The PDK used here is IHP SG13G2 with a modified .lib file: the timing, capacitance and power values were changed, while the .lef, .gds and wire RC files are unchanged. All results below are for the modified .lib, and differ from what the original PDK gives.

==> src/rtl/uart_packet_controller_if.sv <==
// Byte-stream input, register-write port and packet status of the UART packet controller.
interface uart_packet_controller_if;
  logic       rx_valid;
  logic [7:0] rx_data;
  logic       reg_write;
  logic [7:0] reg_address;
  logic [7:0] reg_data;
  logic       reg_ready;
  logic       busy;
  logic       packet_done;
  logic       packet_error;
  logic [1:0] error_code;

  modport master (
    input  rx_valid, rx_data, reg_ready,
    output reg_write, reg_address, reg_data, busy, packet_done, packet_error, error_code
  );

  modport slave (
    output rx_valid, rx_data, reg_ready,
    input  reg_write, reg_address, reg_data, busy, packet_done, packet_error, error_code
  );
endinterface

==> src/rtl/uart_packet_controller.sv <==
// Frames SYNC/ADDRESS/LENGTH/payload packets from a UART byte stream into register writes.
// Define UART_PACKET_CHECKSUM_EN for buffered mode with a trailing XOR checksum byte.
module uart_packet_controller #(
  parameter logic [7:0]  SYNC_BYTE      = 8'hA5,
  parameter int unsigned MAX_LENGTH     = 16,
  parameter int unsigned TIMEOUT_CLOCKS = 100000
) (
  input logic                      clock,
  input logic                      reset,
  uart_packet_controller_if.master bus
);
  localparam int unsigned  TW      = (TIMEOUT_CLOCKS > 2) ? $clog2(TIMEOUT_CLOCKS) : 1;
  localparam logic [TW-1:0] RELOAD = (TIMEOUT_CLOCKS == 0) ? '0 : TW'(TIMEOUT_CLOCKS - 1);
  localparam logic [7:0]   MAX_LEN = 8'(MAX_LENGTH);
  localparam logic [1:0]   ERR_TIMEOUT = 2'd1;
  localparam logic [1:0]   ERR_LENGTH  = 2'd2;
  localparam logic [1:0]   ERR_DATA    = 2'd3;

  typedef enum logic [2:0] {IDLE, ADDRESS, LENGTH, DATA, CHECK, FLUSH} state_t;

  state_t        state_q, state_d;
  logic [7:0]    addr_q, addr_d, len_q, len_d, idx_q, idx_d;
  logic [TW-1:0] timer_q, timer_d;
  logic          write_q, write_d;
  logic [7:0]    waddr_q, waddr_d, wdata_q, wdata_d;
  logic          busy_q, busy_d, done_q, done_d, err_q, err_d;
  logic [1:0]    code_q, code_d;
  logic          expired, handshake;

`ifdef UART_PACKET_CHECKSUM_EN
  localparam int unsigned BW = (MAX_LENGTH > 1) ? $clog2(MAX_LENGTH) : 1;
  logic [7:0] buffer_q [MAX_LENGTH];
  logic [7:0] csum_q, csum_d;
  logic       buf_we;
`endif

  assign expired   = (TIMEOUT_CLOCKS != 0) && (timer_q == '0);
  assign handshake = write_q && bus.reg_ready;

  // Next-state, write-port and status decode.
  always_comb begin
    state_d = state_q;
    addr_d  = addr_q;
    len_d   = len_q;
    idx_d   = idx_q;
    timer_d = (timer_q != '0) ? timer_q - TW'(1) : timer_q;
    write_d = write_q && !bus.reg_ready;
    waddr_d = waddr_q;
    wdata_d = wdata_q;
    done_d  = 1'b0;
    err_d   = 1'b0;
    code_d  = code_q;
`ifdef UART_PACKET_CHECKSUM_EN
    csum_d  = csum_q;
    buf_we  = 1'b0;
`endif
    case (state_q)
      IDLE: begin
        if (bus.rx_valid && (bus.rx_data == SYNC_BYTE)) begin
          state_d = ADDRESS;
          timer_d = RELOAD;
        end
      end
      ADDRESS: begin
        if (bus.rx_valid) begin
          addr_d  = bus.rx_data;
          timer_d = RELOAD;
          state_d = LENGTH;
`ifdef UART_PACKET_CHECKSUM_EN
          csum_d  = bus.rx_data;
`endif
        end else if (expired) begin
          state_d = IDLE; err_d = 1'b1; code_d = ERR_TIMEOUT;
        end
      end
      LENGTH: begin
        if (bus.rx_valid) begin
          if ((bus.rx_data == 8'd0) || (bus.rx_data > MAX_LEN)) begin
            state_d = IDLE; err_d = 1'b1; code_d = ERR_LENGTH;
          end else begin
            len_d   = bus.rx_data;
            idx_d   = 8'd0;
            timer_d = RELOAD;
            state_d = DATA;
`ifdef UART_PACKET_CHECKSUM_EN
            csum_d  = csum_q ^ bus.rx_data;
`endif
          end
        end else if (expired) begin
          state_d = IDLE; err_d = 1'b1; code_d = ERR_TIMEOUT;
        end
      end
`ifdef UART_PACKET_CHECKSUM_EN
      DATA: begin
        if (bus.rx_valid) begin
          buf_we  = 1'b1;
          csum_d  = csum_q ^ bus.rx_data;
          idx_d   = idx_q + 8'd1;
          timer_d = RELOAD;
          if (idx_q == len_q - 8'd1) state_d = CHECK;
        end else if (expired) begin
          state_d = IDLE; err_d = 1'b1; code_d = ERR_TIMEOUT;
        end
      end
      CHECK: begin
        if (bus.rx_valid) begin
          if (bus.rx_data == csum_q) begin
            state_d = FLUSH;
            write_d = 1'b1;
            waddr_d = addr_q;
            wdata_d = buffer_q[0];
            idx_d   = 8'd1;
          end else begin
            state_d = IDLE; err_d = 1'b1; code_d = ERR_DATA;
          end
        end else if (expired) begin
          state_d = IDLE; err_d = 1'b1; code_d = ERR_TIMEOUT;
        end
      end
      FLUSH: begin
        // One write per clock while reg_ready stays high; incoming bytes are dropped.
        if (handshake) begin
          if (idx_q == len_q) begin
            state_d = IDLE;
            done_d  = 1'b1;
          end else begin
            write_d = 1'b1;
            waddr_d = addr_q + idx_q;
            wdata_d = buffer_q[idx_q[BW-1:0]];
            idx_d   = idx_q + 8'd1;
          end
        end
      end
`else
      DATA: begin
        // idx_q == len_q means every byte arrived and only the last write is outstanding.
        if (bus.rx_valid && (idx_q != len_q)) begin
          timer_d = RELOAD;
          if (write_q && !bus.reg_ready) begin
            state_d = IDLE; err_d = 1'b1; code_d = ERR_DATA; write_d = 1'b0;
          end else begin
            write_d = 1'b1;
            waddr_d = addr_q + idx_q;
            wdata_d = bus.rx_data;
            idx_d   = idx_q + 8'd1;
          end
        end else if ((idx_q == len_q) && handshake) begin
          state_d = IDLE;
          done_d  = 1'b1;
        end else if (expired) begin
          state_d = IDLE; err_d = 1'b1; code_d = ERR_TIMEOUT; write_d = 1'b0;
        end
      end
`endif
      default: state_d = IDLE;
    endcase
    busy_d = (state_d != IDLE);
  end

  // State and registered outputs.
  always_ff @(posedge clock) begin
    if (reset) begin
      state_q <= IDLE;
      addr_q  <= '0;
      len_q   <= '0;
      idx_q   <= '0;
      timer_q <= '0;
      write_q <= 1'b0;
      waddr_q <= '0;
      wdata_q <= '0;
      busy_q  <= 1'b0;
      done_q  <= 1'b0;
      err_q   <= 1'b0;
      code_q  <= '0;
`ifdef UART_PACKET_CHECKSUM_EN
      csum_q  <= '0;
`endif
    end else begin
      state_q <= state_d;
      addr_q  <= addr_d;
      len_q   <= len_d;
      idx_q   <= idx_d;
      timer_q <= timer_d;
      write_q <= write_d;
      waddr_q <= waddr_d;
      wdata_q <= wdata_d;
      busy_q  <= busy_d;
      done_q  <= done_d;
      err_q   <= err_d;
      code_q  <= code_d;
`ifdef UART_PACKET_CHECKSUM_EN
      csum_q  <= csum_d;
`endif
    end
  end

`ifdef UART_PACKET_CHECKSUM_EN
  // Payload storage; contents are only read after being written in the same packet.
  always_ff @(posedge clock) begin
    if (buf_we) buffer_q[idx_q[BW-1:0]] <= bus.rx_data;
  end
`endif

  assign bus.reg_write    = write_q;
  assign bus.reg_address  = waddr_q;
  assign bus.reg_data     = wdata_q;
  assign bus.busy         = busy_q;
  assign bus.packet_done  = done_q;
  assign bus.packet_error = err_q;
  assign bus.error_code   = code_q;
endmodule

==> src/flat_wrapper.sv <==
// flat-port wrapper written by rule: the top's interface ports become plain ports
module uart_packet_controller_flat 
#(
  parameter logic [7:0]  SYNC_BYTE      = 8'hA5,
  parameter int unsigned MAX_LENGTH     = 16,
  parameter int unsigned TIMEOUT_CLOCKS = 100000
)
  (clock, reset, bus_rx_valid, bus_rx_data, bus_reg_ready, bus_reg_write, bus_reg_address, bus_reg_data, bus_busy, bus_packet_done, bus_packet_error, bus_error_code);
  uart_packet_controller_if bus_i ();
  input logic clock;
  input logic reset;
  input wire logic [$bits(bus_i.rx_valid)-1:0] bus_rx_valid;
  input wire logic [$bits(bus_i.rx_data)-1:0] bus_rx_data;
  input wire logic [$bits(bus_i.reg_ready)-1:0] bus_reg_ready;
  output wire logic [$bits(bus_i.reg_write)-1:0] bus_reg_write;
  output wire logic [$bits(bus_i.reg_address)-1:0] bus_reg_address;
  output wire logic [$bits(bus_i.reg_data)-1:0] bus_reg_data;
  output wire logic [$bits(bus_i.busy)-1:0] bus_busy;
  output wire logic [$bits(bus_i.packet_done)-1:0] bus_packet_done;
  output wire logic [$bits(bus_i.packet_error)-1:0] bus_packet_error;
  output wire logic [$bits(bus_i.error_code)-1:0] bus_error_code;
  assign bus_i.rx_valid = bus_rx_valid;
  assign bus_i.rx_data = bus_rx_data;
  assign bus_i.reg_ready = bus_reg_ready;
  assign bus_reg_write = bus_i.reg_write;
  assign bus_reg_address = bus_i.reg_address;
  assign bus_reg_data = bus_i.reg_data;
  assign bus_busy = bus_i.busy;
  assign bus_packet_done = bus_i.packet_done;
  assign bus_packet_error = bus_i.packet_error;
  assign bus_error_code = bus_i.error_code;
  uart_packet_controller #(.SYNC_BYTE(SYNC_BYTE), .MAX_LENGTH(MAX_LENGTH), .TIMEOUT_CLOCKS(TIMEOUT_CLOCKS)) u_core (.clock(clock), .reset(reset), .bus(bus_i));
endmodule
==> config.mk <==
export PLATFORM = ihp-sg13g2
export DESIGN_NAME = uart_packet_controller_flat
export DESIGN_NICKNAME = d
export VERILOG_FILES = /design/src/rtl/uart_packet_controller_if.sv /design/src/rtl/uart_packet_controller.sv /design/src/flat_wrapper.sv
export SDC_FILE = /design/constraint.sdc
export NUM_CORES = 1
export LEC_CHECK = 0
export BUFFER_PORTS_ARGS = -buffer_cell sg13g2_buf_2
export CORE_MARGIN = 20
export CORE_UTILIZATION = 59
export DETAILED_ROUTE_END_ITERATION = 8
export LIB_FILES = /design/modified/sg13g2_stdcell_typ_1p20V_25C.lib
export MAX_ROUTING_LAYER = Metal4
export PLACE_DENSITY = 0.81
export SETUP_SLACK_MARGIN = 0.4
export SLEW_MARGIN = 0
export SYNTH_ARGS = -nofsm -noshare
export SYNTH_HDL_FRONTEND = slang
export SYNTH_SLANG_ARGS = --single-unit
==> constraint.sdc <==
create_clock -name clock -period 1.2 [get_ports clock]
set_input_delay 0.06 -clock clock [delete_from_list [all_inputs] [get_ports clock]]
set_output_delay 0.06 -clock clock [all_outputs]
set_load 0.02 [all_outputs]
==> ihp-sg13g2_excerpts/config.mk <==
# From ihp-sg13g2/config.mk (excerpt)
# The design's config.mk overrides what is set with ?=.
export DONT_USE_CELLS += \
sg13g2_lgcp_1 \
sg13g2_sighold \
sg13g2_slgcp_1 \
sg13g2_dfrbp_2
export CORE_MARGIN ?= 17.5
export PLACE_DENSITY ?= 0.65
export MIN_ROUTING_LAYER    ?= Metal2
export MAX_ROUTING_LAYER    ?= Metal5
==> ihp-sg13g2_excerpts/tech.lef <==
# From ihp-sg13g2/lef/sg13g2_tech.lef (excerpt)
LAYER Metal1
  TYPE ROUTING ;
  DIRECTION HORIZONTAL ;
  PITCH 0.42 ;
  WIDTH 0.16 ;
END Metal1
LAYER Metal2
  TYPE ROUTING ;
  DIRECTION VERTICAL ;
  PITCH 0.48 ;
  WIDTH 0.20 ;
END Metal2
LAYER Metal3
  TYPE ROUTING ;
  DIRECTION HORIZONTAL ;
  PITCH 0.42 ;
  WIDTH 0.20 ;
END Metal3
LAYER Metal4
  TYPE ROUTING ;
  DIRECTION VERTICAL ;
  PITCH 0.48 ;
  WIDTH 0.20 ;
END Metal4
LAYER Metal5
  TYPE ROUTING ;
  DIRECTION HORIZONTAL ;
  PITCH 0.42 ;
  WIDTH 0.20 ;
END Metal5
# From ihp-sg13g2/lef/sg13g2_stdcell.lef (excerpt)
SITE CoreSite
  CLASS CORE ;
  SIZE 0.48 BY 3.78 ;
END CoreSite
==> ihp-sg13g2_excerpts/setRC.tcl <==
# From ihp-sg13g2/setRC.tcl (excerpt)
# Resistance in kohm and capacitance in pF, per um of wire. Final timing uses extracted values instead.
set_layer_rc -layer Metal2 -resistance 2.53519E-03 -capacitance 1.69121E-04
set_layer_rc -layer Metal3 -resistance 1.54329E-03 -capacitance 1.82832E-04
set_layer_rc -layer Metal4 -resistance 6.31424E-04 -capacitance 1.66454E-04
set_layer_rc -layer Metal5 -resistance 6.84051E-04 -capacitance 8.57431E-05
set_wire_rc -signal -resistance 2.07259E-03 -capacitance 1.73072E-04
set_wire_rc -clock -resistance 2.48603E-03 -capacitance 1.44812E-04
==> ihp-sg13g2_excerpts/modified/cells.lib <==
/* modified .lib (not the original values) */
/* Excerpt of the modified library that the flow read. It holds, for a selection of cell families,
   the type with the most total area after synthesis of the first run. It also covers part of the
   worst setup path after layout of the first run. Some of that path's arcs have their delay table,
   with only the index points near the path's slews and loads. Of an arc's conditions, only those
   that set its delay on the path are kept. Further tables are examples, with their first few index
   points only. Other cells, attributes and tables are omitted. */
/* /design/modified/sg13g2_stdcell_typ_1p20V_25C.lib (modified) */
library (sg13g2_stdcell_typ_1p20V_25C) {
  delay_model : table_lookup;
  capacitive_load_unit (1,pf);
  leakage_power_unit : "1pW";
  time_unit : "1ns";
  voltage_unit : "1V";
  nom_voltage : 1.2;
  power_lut_template (POWER_7x7ds1) {
    variable_1 : input_transition_time;
    variable_2 : total_output_net_capacitance;
  }
  lu_table_template (TIMING_DELAY_7x7ds1) {
    variable_1 : input_net_transition;
    variable_2 : total_output_net_capacitance;
  }
  power_lut_template (passive_POWER_7x1ds1) {
    variable_1 : input_transition_time;
  }
  cell (sg13g2_a21oi_1) {
    area : 9.072;
    cell_leakage_power : 146.531;
    pin (Y) {
      direction : "output";
      function : "!((A1*A2)+B1)";
      max_capacitance : 0.3;
      internal_power () {
        related_pin : "B1";
        rise_power (POWER_7x7ds1) {
          index_1 ("0.0186, 0.0966, 0.174");
          index_2 ("0.001, 0.0234, 0.039");
          values ( \
            "0.00167563, 0.00200996, 0.00197912", \
            "0.00163122, 0.00182401, 0.00185989", \
            "0.00174628, 0.00176681, 0.00181127" \
          );
        }
      }
    }
    pin (A1) {
      direction : "input";
      capacitance : 0.00274267;
      rise_capacitance : 0.00271719;
      fall_capacitance : 0.00276815;
    }
    pin (A2) {
      direction : "input";
      capacitance : 0.00277504;
      rise_capacitance : 0.0028172;
      fall_capacitance : 0.00273288;
    }
    pin (B1) {
      direction : "input";
      capacitance : 0.00261924;
      rise_capacitance : 0.00268341;
      fall_capacitance : 0.00255509;
    }
  }
  cell (sg13g2_a221oi_1) {
    area : 14.5152;
    pin (Y) {
      direction : "output";
      function : "!((A1*A2)+(B1*B2)+C1)";
      max_capacitance : 0.3;
      timing () {
        related_pin : "B1";
        timing_sense : negative_unate;
        timing_type : combinational;
        when : "(A1 * !A2 * B2 * !C1)";
        cell_rise (TIMING_DELAY_7x7ds1) {
          index_1 ("0.0186, 0.0966, 0.174");
          index_2 ("0.001, 0.0234");
          values ( \
            "0.0887551, 0.275496", \
            "0.113558, 0.303134", \
            "0.131675, 0.327283" \
          );
        }
      }
    }
    pin (A1) {
      direction : "input";
      capacitance : 0.00269956;
      rise_capacitance : 0.00267654;
      fall_capacitance : 0.00272258;
    }
    pin (A2) {
      direction : "input";
      capacitance : 0.00273225;
      rise_capacitance : 0.00277619;
      fall_capacitance : 0.00268831;
    }
    pin (B1) {
      direction : "input";
      capacitance : 0.00266132;
      rise_capacitance : 0.00265375;
      fall_capacitance : 0.00266889;
    }
    pin (B2) {
      direction : "input";
      capacitance : 0.00274874;
      rise_capacitance : 0.00280758;
      fall_capacitance : 0.00268991;
    }
    pin (C1) {
      direction : "input";
      capacitance : 0.00259887;
      rise_capacitance : 0.00266937;
      fall_capacitance : 0.00252837;
    }
  }
  cell (sg13g2_and2_1) {
    area : 9.072;
    cell_leakage_power : 364.667;
    pin (X) {
      direction : "output";
      function : "(A*B)";
      max_capacitance : 0.3;
      timing () {
        related_pin : "A";
        timing_sense : positive_unate;
        timing_type : combinational;
        cell_rise (TIMING_DELAY_7x7ds1) {
          index_1 ("0.0186, 0.0966");
          index_2 ("0.001, 0.0234");
          values ( \
            "0.0377896, 0.0769967", \
            "0.0561377, 0.0958996" \
          );
        }
      }
    }
    pin (A) {
      direction : "input";
      capacitance : 0.00302565;
      rise_capacitance : 0.0030278;
      fall_capacitance : 0.00302348;
    }
    pin (B) {
      direction : "input";
      capacitance : 0.00301798;
      rise_capacitance : 0.0030815;
      fall_capacitance : 0.00295446;
    }
  }
  cell (sg13g2_buf_1) {
    area : 7.2576;
    cell_leakage_power : 151.134;
    pin (X) {
      direction : "output";
      function : "A";
      max_capacitance : 0.3;
      timing () {
        related_pin : "A";
        timing_sense : positive_unate;
        timing_type : combinational;
        cell_fall (TIMING_DELAY_7x7ds1) {
          index_1 ("0.0186, 0.0966");
          index_2 ("0.001, 0.0234");
          values ( \
            "0.0347809, 0.0712081", \
            "0.0564177, 0.0938098" \
          );
        }
      }
    }
    pin (A) {
      direction : "input";
      capacitance : 0.00244446;
      rise_capacitance : 0.00247615;
      fall_capacitance : 0.00241277;
    }
  }
  cell (sg13g2_dfrbpq_1) {
    area : 48.9888;
    cell_leakage_power : 888.298;
    pin (Q) {
      direction : "output";
      function : "IQ";
      max_capacitance : 0.3;
    }
    pin (CLK) {
      direction : "input";
      capacitance : 0.0034344;
      rise_capacitance : 0.00368199;
      fall_capacitance : 0.00314555;
      internal_power () {
        rise_power (passive_POWER_7x1ds1) {
          index_1 ("0.0186, 0.0966, 0.174");
          values ( \
            "0.013919, 0.0134322, 0.0134655" \
          );
        }
      }
    }
    pin (D) {
      direction : "input";
      capacitance : 0.00176033;
      rise_capacitance : 0.00174782;
      fall_capacitance : 0.00177285;
    }
    pin (RESET_B) {
      direction : "input";
      capacitance : 0.00630746;
      rise_capacitance : 0.00631977;
      fall_capacitance : 0.00629719;
    }
    ff (IQ,IQN) {
      clear : "RESET_B'";
      clocked_on : "CLK";
      next_state : "D";
    }
  }
  cell (sg13g2_dfrbpq_2) {
    area : 50.8032;
    pin (Q) {
      direction : "output";
      function : "IQ";
      max_capacitance : 0.6;
      timing () {
        related_pin : "CLK";
        timing_sense : non_unate;
        timing_type : rising_edge;
        cell_fall (TIMING_DELAY_7x7ds1) {
          index_1 ("0.0186, 0.0966, 0.174");
          index_2 ("0.001, 0.0468");
          values ( \
            "0.101746, 0.139793", \
            "0.124668, 0.162671", \
            "0.14011, 0.17811" \
          );
        }
      }
    }
    pin (CLK) {
      direction : "input";
      capacitance : 0.00344603;
      rise_capacitance : 0.00369405;
      fall_capacitance : 0.00315668;
    }
    pin (D) {
      direction : "input";
      capacitance : 0.00176487;
      rise_capacitance : 0.00175253;
      fall_capacitance : 0.00177722;
    }
    pin (RESET_B) {
      direction : "input";
      capacitance : 0.00636209;
      rise_capacitance : 0.00637494;
      fall_capacitance : 0.00635139;
    }
    ff (IQ,IQN) {
      clear : "RESET_B'";
      clocked_on : "CLK";
      next_state : "D";
    }
  }
  cell (sg13g2_inv_1) {
    area : 5.4432;
    cell_leakage_power : 80.6441;
    pin (Y) {
      direction : "output";
      function : "!(A)";
      max_capacitance : 0.3;
      timing () {
        related_pin : "A";
        timing_sense : negative_unate;
        timing_type : combinational;
        cell_rise (TIMING_DELAY_7x7ds1) {
          index_1 ("0.0186, 0.0966");
          index_2 ("0.001, 0.0234, 0.039");
          values ( \
            "0.0123388, 0.0509381, 0.0768822", \
            "0.0239, 0.0764274, 0.103405" \
          );
        }
      }
    }
    pin (A) {
      direction : "input";
      capacitance : 0.00318287;
      rise_capacitance : 0.00324031;
      fall_capacitance : 0.00312544;
    }
  }
  cell (sg13g2_mux2_1) {
    area : 18.144;
    cell_leakage_power : 628.164;
    pin (X) {
      direction : "output";
      function : "(!S*A0)+(S*A1)";
      max_capacitance : 0.3;
      timing () {
        related_pin : "A0";
        timing_sense : positive_unate;
        timing_type : combinational;
        cell_rise (TIMING_DELAY_7x7ds1) {
          index_1 ("0.0186, 0.0966, 0.174");
          index_2 ("0.001, 0.0234");
          values ( \
            "0.0458799, 0.0868911", \
            "0.0665036, 0.107708", \
            "0.0805379, 0.122261" \
          );
        }
      }
    }
    pin (A0) {
      direction : "input";
      capacitance : 0.00336447;
      rise_capacitance : 0.00341584;
      fall_capacitance : 0.00331308;
    }
    pin (A1) {
      direction : "input";
      capacitance : 0.00349038;
      rise_capacitance : 0.00354155;
      fall_capacitance : 0.00343921;
    }
    pin (S) {
      direction : "input";
      capacitance : 0.00611088;
      rise_capacitance : 0.00616687;
      fall_capacitance : 0.00605488;
    }
  }
  cell (sg13g2_nand2_1) {
    area : 7.2576;
    cell_leakage_power : 147.867;
    pin (Y) {
      direction : "output";
      function : "!(A*B)";
      max_capacitance : 0.3;
      internal_power () {
        related_pin : "B";
        rise_power (POWER_7x7ds1) {
          index_1 ("0.0186, 0.0966");
          index_2 ("0.001, 0.0234, 0.039");
          values ( \
            "0.00130434, 0.001403, 0.00138649", \
            "0.00120234, 0.00131197, 0.00131545" \
          );
        }
      }
    }
    pin (A) {
      direction : "input";
      capacitance : 0.00360741;
      rise_capacitance : 0.00365955;
      fall_capacitance : 0.00355528;
    }
    pin (B) {
      direction : "input";
      capacitance : 0.00372265;
      rise_capacitance : 0.00387004;
      fall_capacitance : 0.00357525;
    }
  }
  cell (sg13g2_nand2b_1) {
    area : 9.072;
    pin (Y) {
      direction : "output";
      function : "!(!A_N*B)";
      max_capacitance : 0.3;
      timing () {
        related_pin : "A_N";
        timing_sense : positive_unate;
        timing_type : combinational;
        cell_fall (TIMING_DELAY_7x7ds1) {
          index_1 ("0.0186, 0.0966");
          index_2 ("0.001, 0.0234, 0.039");
          values ( \
            "0.0369637, 0.0936247, 0.131431", \
            "0.0559663, 0.112977, 0.150875" \
          );
        }
      }
    }
    pin (A_N) {
      direction : "input";
      capacitance : 0.00280272;
      rise_capacitance : 0.00284012;
      fall_capacitance : 0.00276533;
    }
    pin (B) {
      direction : "input";
      capacitance : 0.00378171;
      rise_capacitance : 0.00392964;
      fall_capacitance : 0.0036338;
    }
  }
  cell (sg13g2_nor2_1) {
    area : 7.2576;
    cell_leakage_power : 103.654;
    pin (Y) {
      direction : "output";
      function : "!(A+B)";
      max_capacitance : 0.3;
    }
    pin (A) {
      direction : "input";
      capacitance : 0.00273661;
      rise_capacitance : 0.00271096;
      fall_capacitance : 0.00276226;
    }
    pin (B) {
      direction : "input";
      capacitance : 0.00262715;
      rise_capacitance : 0.00269349;
      fall_capacitance : 0.00256081;
    }
  }
  cell (sg13g2_nor4_2) {
    area : 21.7728;
    pin (Y) {
      direction : "output";
      function : "!(A+B+C+D)";
      max_capacitance : 0.6;
      timing () {
        related_pin : "C";
        timing_sense : negative_unate;
        timing_type : combinational;
        cell_rise (TIMING_DELAY_7x7ds1) {
          index_1 ("0.0186, 0.0966, 0.174");
          index_2 ("0.001, 0.0468, 0.078");
          values ( \
            "0.0567236, 0.227234, 0.341588", \
            "0.0714023, 0.24343, 0.35813", \
            "0.0812696, 0.258489, 0.373337" \
          );
        }
      }
    }
    pin (A) {
      direction : "input";
      capacitance : 0.00518299;
      rise_capacitance : 0.00512312;
      fall_capacitance : 0.00524286;
    }
    pin (B) {
      direction : "input";
      capacitance : 0.00514544;
      rise_capacitance : 0.00512983;
      fall_capacitance : 0.00516105;
    }
    pin (C) {
      direction : "input";
      capacitance : 0.00510485;
      rise_capacitance : 0.00513014;
      fall_capacitance : 0.00507957;
    }
    pin (D) {
      direction : "input";
      capacitance : 0.00498057;
      rise_capacitance : 0.00514681;
      fall_capacitance : 0.00481433;
    }
  }
  cell (sg13g2_o21ai_1) {
    area : 9.072;
    cell_leakage_power : 215.288;
    pin (Y) {
      direction : "output";
      function : "!((A1+A2)*B1)";
      max_capacitance : 0.3;
      timing () {
        related_pin : "A1";
        timing_sense : negative_unate;
        timing_type : combinational;
        cell_rise (TIMING_DELAY_7x7ds1) {
          index_1 ("0.0186, 0.0966, 0.174");
          index_2 ("0.001, 0.0234");
          values ( \
            "0.0441154, 0.147594", \
            "0.0629299, 0.168981", \
            "0.0751634, 0.187285" \
          );
        }
      }
    }
    pin (A1) {
      direction : "input";
      capacitance : 0.00296696;
      rise_capacitance : 0.00304848;
      fall_capacitance : 0.00288545;
    }
    pin (A2) {
      direction : "input";
      capacitance : 0.00293973;
      rise_capacitance : 0.00310424;
      fall_capacitance : 0.00277522;
    }
    pin (B1) {
      direction : "input";
      capacitance : 0.00282447;
      rise_capacitance : 0.00290367;
      fall_capacitance : 0.00274528;
    }
  }
  cell (sg13g2_or4_1) {
    area : 14.5152;
    cell_leakage_power : 168.788;
    pin (X) {
      direction : "output";
      function : "(A+B+C+D)";
      max_capacitance : 0.3;
      timing () {
        related_pin : "A";
        timing_sense : positive_unate;
        timing_type : combinational;
        cell_rise (TIMING_DELAY_7x7ds1) {
          index_1 ("0.0186, 0.0966");
          index_2 ("0.001, 0.0234, 0.039");
          values ( \
            "0.045934, 0.0932899, 0.123336", \
            "0.0752284, 0.12248, 0.152536" \
          );
        }
      }
    }
    pin (A) {
      direction : "input";
      capacitance : 0.00261373;
      rise_capacitance : 0.00262703;
      fall_capacitance : 0.00260043;
    }
    pin (B) {
      direction : "input";
      capacitance : 0.00252212;
      rise_capacitance : 0.00255757;
      fall_capacitance : 0.00248668;
    }
    pin (C) {
      direction : "input";
      capacitance : 0.00248903;
      rise_capacitance : 0.00254052;
      fall_capacitance : 0.00243755;
    }
    pin (D) {
      direction : "input";
      capacitance : 0.00240611;
      rise_capacitance : 0.00251144;
      fall_capacitance : 0.00230079;
    }
  }
  cell (sg13g2_tiehi) {
    area : 7.2576;
    cell_leakage_power : 77.2279;
    pin (L_HI) {
      direction : "output";
      function : "1";
    }
  }
  cell (sg13g2_xor2_1) {
    area : 14.5152;
    cell_leakage_power : 317.885;
    pin (X) {
      direction : "output";
      function : "(A^B)";
      max_capacitance : 0.3;
      timing () {
        related_pin : "A";
        timing_sense : positive_unate;
        timing_type : combinational;
        when : "!B";
        cell_fall (TIMING_DELAY_7x7ds1) {
          index_1 ("0.0186, 0.0966");
          index_2 ("0.001, 0.0234, 0.039");
          values ( \
            "0.0604833, 0.102941, 0.127377", \
            "0.0804416, 0.123599, 0.148156" \
          );
        }
      }
    }
    pin (A) {
      direction : "input";
      capacitance : 0.00597508;
      rise_capacitance : 0.0060462;
      fall_capacitance : 0.00590396;
    }
    pin (B) {
      direction : "input";
      capacitance : 0.00534103;
      rise_capacitance : 0.00542544;
      fall_capacitance : 0.00525663;
    }
  }
}
# results with the modified .lib
# After elaboration in Yosys (flattened, before gate mapping)
# Index checks and enable logic that the tools add are counted.
# op_classes
n_addsub	3
n_lt_le_gt_ge	1
n_eq_ne	14
mux	43
n_bitwise	3
reduce_logical	20
# ops
cell	count
two-way mux 17 bit	6
case mux 17 bit (4 select lines)	1
two-way mux 8 bit	4
two-way mux 3 bit	7
logical NOT 17 bit	1
nonzero test 17 bit	1
subtractor 17 x 1 -> 17 bit, second input constant	1
two-way mux 2 bit	8
case mux 8 bit (2 select lines)	1
two-way mux 1 bit	13
case mux 3 bit (4 select lines)	1
AND reduction 5 bit	2
!= test 3 x 2 -> 1 bit, second input constant	3
adder 8 x 1 -> 8 bit, second input constant	1
adder 8 bit	1
== test 8 bit	1
== test 8 bit, second input constant	1
> comparator 8 x 5 -> 1 bit, second input constant	1
logical NOT 8 bit	1
!= test 2 bit, second input constant	4
!= test 8 bit	1
== test 3 x 2 -> 1 bit, second input constant	2
case mux 2 bit (3 select lines)	1
AND reduction 3 bit	2
12 further kinds	19
# totals
reg_bits	66
out_inout_bits	22
elab_cells	96

# Longest topological paths before layout
# Gate-level depths: netlist of the first run.
# logic_depth
ltp_word	6
depth_mapped	9
depth_no_buf	7

# Worst setup path after synthesis of the first run
# Ideal clock, no wire load.
# synth_timing
kind	register -> register
startpoint	register u_core.timer_q[0]
endpoint	register u_core.busy_q, in the netlist u_core.bus.busy
setup_ns	0.075
t_arrival_ns	0.851
slack_ns	0.274
stages_incl_launch_ff	10
n_path_buf	2
synth_period_minus_slack_ns	0.926
path_cell_list	dfrbpq_1 > or4_1 > buf_2 > or4_1 > or2_1 > buf_2 > o21ai_1 > a21o_1 > and4_1 > a21oi_1
# synth_via
elab_chain_len	6
# synth_rtl
element	line_no	source
start, declared	uart_packet_controller.sv:23	logic [TW-1:0] timer_q, timer_d;
start signal, assigned	uart_packet_controller.sv:183	timer_q <= timer_d;
logical NOT 17 bit (*)	uart_packet_controller.sv:37	assign expired = (TIMEOUT_CLOCKS != 0) && (timer_q == '0);
two-way mux 3 bit (*)	uart_packet_controller.sv:72, uart_packet_controller.sv:89, uart_packet_controller.sv:150	
two-way mux 3 bit	uart_packet_controller.sv:147	end else if ((idx_q == len_q) && handshake) begin
two-way mux 3 bit	uart_packet_controller.sv:137	if (bus.rx_valid && (idx_q != len_q)) begin
case mux 3 bit (4 select lines) (*)	uart_packet_controller.sv:57	case (state_q)
nonzero test 3 bit (*)	uart_packet_controller.sv:157	busy_d = (state_d != IDLE);
end signal, assigned	uart_packet_controller.sv:187	busy_q <= busy_d;
end, declared	uart_packet_controller.sv:26	logic busy_q, busy_d, done_q, done_d, err_q, err_d;
# Every way passes the cells marked *; elsewhere a longest branch is shown, timed or not.
# A chain may end at the register's enable or synchronous reset.

# Worst setup path in the final report of the first run
# layout_timing
startpoint	register u_core.idx_q[5]
endpoint	register u_core.code_q[0], in the netlist u_core.bus.error_code[0]
# layout_via
elab_chain_len	4
# layout_rtl
element	line_no	source
start, declared	uart_packet_controller.sv:22	logic [7:0] addr_q, addr_d, len_q, len_d, idx_q, idx_d;
start signal, assigned	uart_packet_controller.sv:182	idx_q <= idx_d;
!= test 8 bit / == test 8 bit (equally long branches)	uart_packet_controller.sv:137, uart_packet_controller.sv:147	
logical AND 1 bit, on equally long branches	uart_packet_controller.sv:137, uart_packet_controller.sv:147	
!= test 3 x 2 -> 1 bit (no source line) / two-way mux 2 bit (equally long branches)	--	
AND reduction 5 bit (no source line) / case mux 2 bit (3 select lines) (equally long branches)	--	
end signal, assigned	uart_packet_controller.sv:190	code_q <= code_d;
end, declared	uart_packet_controller.sv:27	logic [1:0] code_q, code_d;
# Several ways; a longest one is shown, not always the timed one.

# Cells and area after synthesis of the first run, for the excerpt's cell types
# synth_cell_usage
cell	count	total_area_um2
dfrbpq_1	65	3184.3
nand2_1	65	471.7
a21oi_1	46	417.3
xor2_1	20	290.3
o21ai_1	23	208.7
nor2_1	28	203.2
and2_1	18	163.3
mux2_1	7	127.0
buf_1	15	108.9
or4_1	5	72.6
nand2b_1	7	63.5
inv_1	9	49.0
a221oi_1	3	43.5
nor4_2	2	43.5
tiehi	1	7.3
other types (14)	95	1043.2
total	409	6497.3

# Cell delays on the worst setup path of the routed design of the first run
# Extracted parasitics: loads include the wires, and delays are computed at the effective capacitance, not at the whole load.
# layout_launch
kind	register -> register
launch_clk_at_ns	0.2171
# layout_path_arcs
cell	pins	edges	input_wire_delay_ns	input_slew_ns	fanout	output_load_pF	cell_delay_ns
dfrbpq_2	CLK to Q	rise to fall	0.0000	0.0227	2	0.0157	0.1150
xor2_1	A to X	fall to fall	0.0002	0.0226	1	0.0166	0.0909
nor4_2	C to Y	fall to rise	0.0004	0.0781	2	0.0182	0.1322
a21oi_2	A1 to Y	rise to fall	0.0005	0.1284	3	0.0198	0.1114
buf_1	A to X	fall to fall	0.0003	0.0825	1	0.0048	0.0588
a21o_1	B1 to X	fall to fall	0.0000	0.0175	2	0.0087	0.1039
a21o_1	A1 to X	fall to fall	0.0001	0.0397	2	0.0076	0.1106
nand2b_1	A_N to Y	fall to fall	0.0000	0.0371	1	0.0047	0.0507
a221oi_1	B1 to Y	fall to rise	0.0000	0.0247	1	0.0039	0.1147
# layout_capture
t_arrival_ns	1.1071
required_ns	1.3334
slack_ns	0.2263

# results with the modified .lib
==> results.md, run 1 <==
* Clk root buf: buf_4
* Slew margin rel. at 92.19%
* Std-Cell Rows at 27
* Max_cap viols at 0
* Antenna fix cells at 0
* Worst r2r src: u_core.idx_q[5]
* CP Launch Point: u_core.idx_q[5]
* DR vias at 3825
* Max-fanout violation count at 1
* Top sig layer: Metal4
* Max H-tree Level at 4
* Post-synth cell types at 29
* CP Capture Type: register
* Switch share at 21.44%
* Grt total ovfl at 0
* Synth warnings at 1
* Commonest non-fill, non-tap cell in the layout: buf_1
* Initial antenna violation count at 0
* Fin Setup TNS at 0 ns
* Layout Nets at 623
* Share of layout cells above drive strength 1 at 26.44%
* Cell Area, Synth at 6497 um2
* CP Class: register to register
* Clock Pin Slew Worst Setup and Hold Paths at 0.02 ns
* Die width at 144.9 um
* Syn avg cell area at 15.89 um2
* Sequential share of power at 61.1%
* Leakage power at 271.5 nW
* Tap cells at 0
* Fin. Hold Viols at 0
* Final ANT Viol Nets at 0
* Final HPWL DP at 8674 um
* Vias in the first global route at 3407
* Cells after DPL at 509
* Metal2 wire length at 8357 um
* CP Data Arrival Time at 1.11 ns
* Total GRT Usage at 12.30%
* Core Region at 10680 um2
* Starting Density at 60.84%
* Hold Startpoint: bus_rx_data[3]
* CP max FO at 3
* Internal at 5.116 mW
* Worst hold path type: primary input to register
* Tightest Pin Transition at 0.1958 ns
* Drt via density at 6.130
* Post-layout min period at 0.9737 ns
* Seq/Total Area, Yosys at 49.01%
* Finish-stage setup viols at 0
* Non-Filler Instances at 624
* Final Cycle Share at 81.14%
* Maximum VDD drop at 0.01078 V
* 1st-pass router iterations at 4
* Clock Skew at 0.007639 ns
* Synth Register Bits at 65
* Highest clock rate at 1027 MHz
* Fin. max-slew vios at 0
* Total clock sinks at 65
* Most frequent cells in the layout: buf_1 (69), tiehi (65), buf_2 (54), nand2_1 (52), dfrbpq_1 (47)
* Final core utilization at 83.78%
* CTS tree: built
* # IOs at 34
* Die height at 144.9 um
* Failing checks: max-fanout violations
* Fillers at 337
* Sw power at 1.396 mW
* DRT iter0 DRCs at 291
* Status: finished with violations
* Clk pwr share at 23.3%
* RSZ-0062 raised after global routing: yes
* Startpoint Class: register
* Routed WL at 15880 um
* Skew-Pair Late Insertion Delay at 0.22 ns
* Gate power share at 15.6%
* Pin count of the biggest net entering global routing at 17
* Syn Inst Count at 409
* Die area at 21010 um2
* WL/cell at 25.45 um
* First-pass GRT wire length at 21310 um
* DR DRC count at 0
* RePlAce Congestion at 0.6517
* Total power at 6.512 mW
* Area grow syn2layout at 37.70%
* Port bufs at 33
* Metal4 WL at 1374 um
* WP data required at 1.33 ns
* Max Root-Sink Buffers at 2
* TritonCTS Buffers at 17
* Metal3 wire length at 6148 um
* PD cells at 727.9 nW/um2
stage by stage:
stage	hold WS [ns]	instance area [um2]	setup slack (ns)
final	0.01041	8947	0.2263
after global placement	0.1625	7276	0.2280
after floorplan	0.1141	6993	0.3048
after CTS	0.002529	8350	0.3026
after global routing	0.002913	8947	0.1924
after detailed placement	0.1653	7276	0.2027
power by group through the flow:
stage                     Combinational (mW)  Clock [mW]  Sequential, mW
after floorplan                        0.513           0            3.98
after global placement                 0.596           0            3.98
after detailed placement               0.613           0            3.99
after CTS                              0.759        1.50            3.96
after global routing                    1.09        1.63            3.99
final                                   1.02        1.52            3.98
kinds of logic (layout without fill, tap and decap cells):
group | after synthesis | count (layout) | share of synthesized area (%)
and+or+nand+nor | 188 | 188 | 25.30
AOI/OAI and AO/OA | 85 | 85 | 12.82
DFF | 65 | 65 | 49.01
xor gates and xnor gates | 32 | 32 | 7.149
buffers and inverters | 31 | 182 | 3.658
muxes | 7 | 7 | 1.955
other | 1 | 65 | 0.1117
routing by layer:
layer	up-vias	global-route usage (%)
Metal1	1799	-
Metal2	1808	23.29
Metal3	218	13.02
Metal4	0	0.3513
Metal5	-	-
state kept, by name, indices dropped and copies added, names as in the netlist:
signal / flops
u_core.idx_q: 8
u_core.timer_q: 17
u_core.addr_q: 8
u_core.bus.error_code: 2
u_core.bus.packet_done: 1
u_core.len_q: 8
u_core.bus.reg_address: 8
u_core.bus.packet_error: 1
u_core.state_q: 2
u_core.bus.busy: 1
u_core.bus.reg_data: 8
u_core.bus.reg_write: 1
synthesized netlist by cell type, drive strengths merged:
library cell,count,area share [%]
a21o,10,2.0
inv,9,0.75
a22oi,2,0.33
buf,22,2.9
xnor2,12,2.7
nor2,28,3.1
a221oi,3,0.67
a21oi,47,6.6
nand2,65,7.3
or4,5,1.1
mux2,7,2.0
tiehi,1,0.11
nand3b,3,0.59
nor3,18,2.5
dfrbpq,65,49
nor4,7,1.5
or2,5,0.70
nand2b,7,0.98
nor2b,16,2.2
and2,18,2.5
nand4,4,0.67
nand3,7,0.98
and4,5,1.1
xor2,20,4.5
o21ai,23,3.2
area by class of cell:
| class | count | area, um2 | area share, % |
|---|---|---|---|
| Clock buffer | 17 | 391.9 | 4.380 |
| Clock inverter | 15 | 81.65 | 0.9126 |
| Tie cell | 65 | 471.7 | 5.273 |
| Timing Repair Buffer | 141 | 1335 | 14.93 |
| Sequential cell | 65 | 3217 | 35.96 |
| Multi-Input combinational cell | 312 | 3400 | 38.00 |
| Inverter | 9 | 48.99 | 0.5476 |
final timing paths:
path / endpoint / slack, ns / depth (start not counted)
setup / recovery: u_core.bus.error_code[0] / 0.23 / 8
hold / removal: u_core.addr_q[3] / 0.01 / 3
setup reg to reg: u_core.bus.error_code[0] / 0.23 / 8
hold reg to reg: u_core.len_q[6] / 0.17 / 1
repair_timing:
item                                    in CTS  in global routing
hold buffers                                11                  0
endpoints found under the setup margin      47                 52
hold endpoints to repair                    20                  0
setup buffers                               38                 34
gates resized for setup                     37                 75
pin swaps                                   25                 36
critical path: stages (launching register included):
cell	delay, ns
dfrbpq_2	0.12
xor2_1	0.09
nor4_2	0.13
a21oi_2	0.11
buf_1	0.06
a21o_1	0.10
a21o_1	0.11
nand2b_1	0.05
a221oi_1	0.11
No activity file was read; power rests on OpenSTA's default activity.
==> inputs of run 2 (changes only) <==
clock period = 0.9 ns   (was 1.2 ns; I/O delays follow)
# results with the modified .lib
==> results.md, run 2 (synthesis gave the netlist of run 1 again) <==
* Clk pwr share at 23.6% (was 23.3%)
* Slew margin rel. at 91.22% (was 92.19%)
* Total power at 8.626 mW (was 6.512 mW)
* Internal at 6.727 mW (was 5.116 mW)
* Commonest non-fill, non-tap cell in the layout: tiehi (was buf_1)
* Startpoint Class: register (unchanged)
* CP Class: register to register (unchanged)
* Pre-CTS WS at -0.01660 ns (was 0.2027 ns)
* Tap cells at 0 (unchanged)
* Grt total ovfl at 0 (unchanged)
* Vias in the first global route at 3636 (was 3407)
* Clock Skew at 0.008088 ns (was 0.007639 ns)
* DR vias at 4114 (was 3825)
* Failing checks: max-fanout violations, negative setup slack (was max-fanout violations)
* Final setup margin at -0.1544 ns (was 0.2263 ns)
* Maximum VDD drop at 0.01227 V (was 0.01078 V)
* CP max FO at 2 (was 3)
* Final Instance Area at 9217 um2 (was 8947 um2)
* Final Cycle Share at 117.2% (was 81.14%)
* Fin. max-slew vios at 0 (unchanged)
* Max-fanout violation count at 1 (unchanged)
* TritonCTS Buffers at 17 (unchanged)
* Die width at 144.9 um (unchanged)
* Cells after DPL at 523 (was 509)
* First-pass GRT wire length at 25300 um (was 21310 um)
* Max Root-Sink Buffers at 2 (unchanged)
* Final ANT Viol Nets at 0 (unchanged)
* Worst r2r src: u_core.len_q[6] (was u_core.idx_q[5])
* PD cells at 935.8 nW/um2 (was 727.9 nW/um2)
* Tightest Pin Transition at 0.2202 ns (was 0.1958 ns)
* Fin Setup TNS at -0.8242 ns (was 0 ns)
* Area grow syn2layout at 41.86% (was 37.70%)
* Routed WL at 19110 um (was 15880 um)
* Most frequent cells in the layout: tiehi (65), dfrbpq_1 (53), buf_1 (50), buf_2 (49), nand2_1 (47) (was buf_1 (69), tiehi (65), buf_2 (54), nand2_1 (52), dfrbpq_1 (47))
* Gr busiest metal: Metal2 (unchanged)
* Post-layout min period at 1.054 ns (was 0.9737 ns)
* Leakage power at 267.1 nW (was 271.5 nW)
* Final HPWL DP at 9176 um (was 8674 um)
* Status: finished with violations (unchanged)
* Total clock sinks at 65 (unchanged)
* Std-Cell Rows at 27 (unchanged)
* Fin. Hold Viols at 0 (unchanged)
* Max H-tree Level at 4 (unchanged)
* Largest register FFs at 17 (unchanged)
* Clock Pin Slew Worst Setup and Hold Paths at 0.02 ns (about the same)
* GR Layer Usage Metal3 at 13.92% (was 13.02%)
* Starting Density at 60.84% (unchanged)
* Core Region at 10680 um2 (unchanged)
* Placed cell areas at 7519 um2 (was 7276 um2)
* Metal4 usage at 1.603% (was 0.3513%)
* Drt via density at 6.668 (was 6.130)
* RSZ-0062 raised after global routing: yes (unchanged)
* Skew-Pair Late Insertion Delay at 0.22 ns (about the same)
* Gate power share at 14.8% (was 15.6%)
* Finish-stage setup viols at 21 (was 0)
* Switch share at 22.00% (was 21.44%)
* Initial antenna violation count at 0 (unchanged)
* Die area at 21010 um2 (unchanged)
* Sw power at 1.898 mW (was 1.396 mW)
* # IOs at 34 (unchanged)
* Non-Filler Instances at 617 (was 624)
* Max_cap viols at 0 (unchanged)
* Final core utilization at 86.31% (was 83.78%)
* 1st-pass router iterations at 4 (unchanged)
* Worst hold slack at 0.01395 ns (was 0.01041 ns)
* Total GRT Usage at 14.92% (was 12.30%)
* CP Capture Type: register (unchanged)
* Pin count of the biggest net entering global routing at 17 (unchanged)
* CP Launch Point: u_core.len_q[6] (was u_core.idx_q[5])
* Clk root buf: buf_4 (unchanged)
* Port bufs at 33 (unchanged)
* DR DRC count at 0 (unchanged)
* WP data required at 1.01 ns (was 1.33 ns)
* Hold Startpoint: bus_rx_data[0] (was bus_rx_data[3])
* Worst hold path type: primary input to register (unchanged)
* Fillers at 299 (was 337)
* Highest clock rate at 948.4 MHz (was 1027 MHz)
* CP Data Arrival Time at 1.16 ns (was 1.11 ns)
* Sequential share of power at 61.7% (was 61.1%)
* Die height at 144.9 um (unchanged)
* Top reg by flops: u_core.timer_q (unchanged)
* WL/cell at 30.96 um (was 25.45 um)
* Metal2 Use GR at 29.57% (was 23.29%)
* Layout Nets at 616 (was 623)
* Share of layout cells above drive strength 1 at 29.50% (was 26.44%)
* CTS tree: built (unchanged)
* RePlAce Congestion at 0.6247 (was 0.6517)
* Antenna fix cells at 0 (unchanged)
* DRT iter0 DRCs at 588 (was 291)
[run 2: cell types whose count changed in the layout (fill, tap and decap cells not counted), moves of 4 or more]
cell	previous run	this run
nor2_1	22	26
buf_1	69	50
nand2_1	52	47
dfrbpq_2	18	12
buf_8	23	32
dfrbpq_1	47	53
buf_2	54	49
a21oi_2	30	39
nor2_2	6	2
buf_4	1	5
nand2_2	13	18
a21oi_1	17	8
[run 2: final cells by class]
class	count	area (um2)	area share [%]
multi-input combinational	312	3471	37.66
clock buffer	17	391.9	4.252
timing repair buffer	134	1546	16.77
inverter	9	48.99	0.5315
tie	65	471.7	5.118
sequential	65	3206	34.78
clock inverter	15	81.65	0.8858
[run 2: metal layers]
layer | wire (um) | share of wire (%)
Metal2 | 9238 | 48
Metal3 | 6748 | 35
Metal4 | 3118 | 16
Metal5 | 0 | 0
[run 2: final timing paths]
kind | to | cells past startpoint | slack, ns
max reg2reg | u_core.bus.error_code[0] | 7 | -0.15
max | u_core.bus.error_code[0] | 7 | -0.15
min reg2reg | u_core.len_q[5] | 1 | 0.18
min | u_core.len_q[0] | 3 | 0.01
[run 2: repair_timing]
| item | 4_1_cts | 5_1_grt |
|---|---|---|
| setup buffers | 35 | 14 |
| setup endpoints to repair | 65 | 67 |
| pin swaps | 45 | 27 |
| cloned | 0 | 0 |
| hold buffers | 12 | 1 |
| endpoints found under the hold margin | 20 | 1 |
| gates resized for setup | 78 | 43 |
[run 2: power groups by stage]
stage               Combinational (mW)  Clock (mW)  Sequential (mW)
global route                      1.37        2.16             5.33
detailed placement               0.912           0             5.33
floorplan                        0.739           0             5.30
global placement                 0.881           0             5.32
CTS                               1.04        1.97             5.30
finish                            1.27        2.03             5.32
[run 2: worst max-delay path, stage by stage (launching register included)]
cell      delay (ns)
dfrbpq_2        0.11
xor2_1          0.08
nor4_2          0.13
a21oi_2         0.09
a21o_1          0.13
a21o_1          0.13
nand2b_1        0.06
a221oi_1        0.21
==> inputs of run 3 (changes only) <==
BUFFER_PORTS_ARGS = -buffer_cell sg13g2_buf_4   (was -buffer_cell sg13g2_buf_2)
CAP_MARGIN = 20   (was unset)
CELL_PAD_IN_SITES_DETAIL_PLACEMENT = 1   (was unset)
CELL_PAD_IN_SITES_GLOBAL_PLACEMENT = 1   (was unset)
CORE_UTILIZATION = 47   (was 59)
PLACE_DENSITY = unset   (was 0.81)
PLACE_DENSITY_LB_ADDON = 0.1   (was unset)
# results with the modified .lib
==> results.md, run 3 (synthesis gave the netlist of run 1 again) <==
* Layout Nets at 643 (was 616)
* DR vias at 4496 (was 4114)
* Final Cycle Share at 120.1% (was 117.2%)
* Finish-stage setup viols at 30 (was 21)
* Skew-Pair Late Insertion Delay at 0.22 ns (about the same)
* Antenna fix cells at 0 (unchanged)
* Vias in the first global route at 3980 (was 3636)
* Share of layout cells above drive strength 1 at 31.99% (was 29.50%)
* CP max FO at 4 (was 2)
* Total clock sinks at 65 (unchanged)
* CP Class: register to register (unchanged)
* CP Data Arrival Time at 1.21 ns (was 1.16 ns)
* Fin. Hold Viols at 0 (unchanged)
* DRT iter0 DRCs at 537 (was 588)
* Max H-tree Level at 4 (unchanged)
* Final core utilization at 73.80% (was 86.31%)
* Die area at 24830 um2 (was 21010 um2)
* Routed WL at 24280 um (was 19110 um)
* Die width at 157.6 um (was 144.9 um)
* Most frequent cells in the layout: buf_1 (67), tiehi (65), dfrbpq_1 (51), a21oi_2 (39) (was tiehi (65), dfrbpq_1 (53), buf_1 (50), buf_2 (49), nand2_1 (47))
* Highest clock rate at 925.4 MHz (was 948.4 MHz)
* Fin. max-slew vios at 0 (unchanged)
* Crit-path max cell delay at 0.23 ns (was 0.21 ns)
* Std-Cell Rows at 30 (was 27)
* FF/Latch Area at 3210 um2 (was 3206 um2)
* Starting Density at 48.92% (was 60.84%)
* Worst hold slack at 0.03452 ns (was 0.01395 ns)
* PD cells at 901.1 nW/um2 (was 935.8 nW/um2)
* WL/cell at 37.69 um (was 30.96 um)
* RePlAce Congestion at 0.5843 (was 0.6247)
* Slew margin rel. at 91.09% (was 91.22%)
* Initial antenna violation count at 0 (unchanged)
* CP Capture Type: register (unchanged)
* Top reg by flops: u_core.timer_q (unchanged)
* Critical Path Slowest Stage Cell: a221oi_1 (unchanged)
* Max_cap viols at 0 (unchanged)
* Non-Filler Instances at 644 (was 617)
* Startpoint Class: register (unchanged)
* Total GRT Usage at 15.51% (was 14.92%)
* Worst hold path type: primary input to register (unchanged)
* Final setup margin at -0.1806 ns (was -0.1544 ns)
* WP data required at 1.03 ns (was 1.01 ns)
* Core Region at 13280 um2 (was 10680 um2)
* Die height at 157.6 um (was 144.9 um)
* Tap cells at 0 (unchanged)
* CTS tree: built (unchanged)
* DR DRC count at 0 (unchanged)
* Area of the multi-input gates at 3529 um2 (was 3471 um2)
* 1st-pass router iterations at 5 (was 4)
* Post-layout min period at 1.081 ns (was 1.054 ns)
* Max Root-Sink Buffers at 2 (unchanged)
* Clock Pin Slew Worst Setup and Hold Paths at 0.03 ns (was 0.02 ns)
* Largest register FFs at 17 (unchanged)
* Cells after DPL at 530 (was 523)
* Maximum VDD drop at 0.01691 V (was 0.01227 V)
* Commonest non-fill, non-tap cell in the layout: buf_1 (was tiehi)
* # IOs at 34 (unchanged)
* Tightest Pin Transition at 0.2235 ns (was 0.2202 ns)
* Grt total ovfl at 0 (unchanged)
* Area grow syn2layout at 50.85% (was 41.86%)
* Leakage power at 316.5 nW (was 267.1 nW)
* Clk root buf: buf_4 (unchanged)
* Total power at 8.832 mW (was 8.626 mW)
* Clock Skew at 0.004058 ns (was 0.008088 ns)
* Pin count of the biggest net entering global routing at 17 (unchanged)
* Failing checks: max-fanout violations, negative setup slack (unchanged)
* Max-fanout violation count at 1 (unchanged)
* Status: finished with violations (unchanged)
* RSZ-0062 raised after global routing: yes (unchanged)
* TritonCTS Buffers at 17 (unchanged)
* Worst path cell trace: buf_1 -> nor2_1 -> nor2b_1 -> a221oi_1 -> buf_2 -> nor3_2 -> o21ai_1 -> nand3b_1 -> a21oi_1 (was xor2_1 -> nor4_2 -> a21oi_2 -> a21o_1 -> a21o_1 -> nand2b_1 -> a221oi_1)
* Final HPWL DP at 10650 um (was 9176 um)
* Drt via density at 6.981 (was 6.668)
* Fin Setup TNS at -1.081 ns (was -0.8242 ns)
* First-pass GRT wire length at 30160 um (was 25300 um)
* Fillers at 814 (was 299)
* Port bufs at 33 (unchanged)
* Final ANT Viol Nets at 0 (unchanged)
==> run 3: final timing paths <==
| path | startpoint | end | slack (ns) | depth (start not counted) |
|---|---|---|---|---|
| hold reg to reg | u_core.len_q[6] | u_core.len_q[6] | 0.17 | 1 |
| setup / recovery | u_core.idx_q[2] | u_core.bus.reg_address[6] | -0.18 | 9 |
| setup reg to reg | u_core.idx_q[2] | u_core.bus.reg_address[6] | -0.18 | 9 |
| hold / removal | bus_reg_ready | u_core.bus.reg_write | 0.03 | 4 |
==> run 3: routing by layer <==
metal / part of all wire (%) / global-route usage [%] / wire (um)
Metal4: 14 / 1.494 / 3292
Metal5: 0 / - / 0
Metal2: 54 / 32.27 / 13010
Metal3: 33 / 13.39 / 7978
==> run 3: through the flow <==
step	setup slack, ns	instance area (um2)
2_1_floorplan	0.005371	7105
3_3_place_gp	0.02854	7766
3_5_place_dp	-0.01190	7766
4_1_cts	-0.004483	9217
5_1_grt	-0.2512	9801
6_report	-0.1806	9801
==> run 3: layout make-up <==
| type | instances | share of cell area, % |
|---|---|---|
| inverters | 9 | 0.4998 |
| clock inverters | 15 | 0.8330 |
| flip-flops and latches | 65 | 32.75 |
| repair buffers | 161 | 21.10 |
| clock buffers | 17 | 3.999 |
| multi-input cells | 312 | 36.01 |
| tie cells | 65 | 4.813 |
==> run 3: repair_timing <==
action,CTS,global route
pin swaps,43,26
endpoints found under the hold margin,21,1
hold buffers,15,1
setup buffers,38,28
setup endpoints to repair,65,66
resized for setup,85,65
==> run 3: worst max-delay path: cells and delay by family, from the launching register on <==
family                 cells  cell delay (ns)
AO/OA/AOI/OAI              3             0.41
buffers and inverters      2             0.17
flip-flops                 1             0.13
AND/OR/NAND/NOR            4             0.28
==> run 3: where the power goes <==
part	switching (mW)	total [mW]	internal (mW)
Clock	1.16	2.14	0.984
Combinational	0.816	1.38	0.569
Sequential	0.0804	5.31	5.22
Total	2.05	8.83	6.78
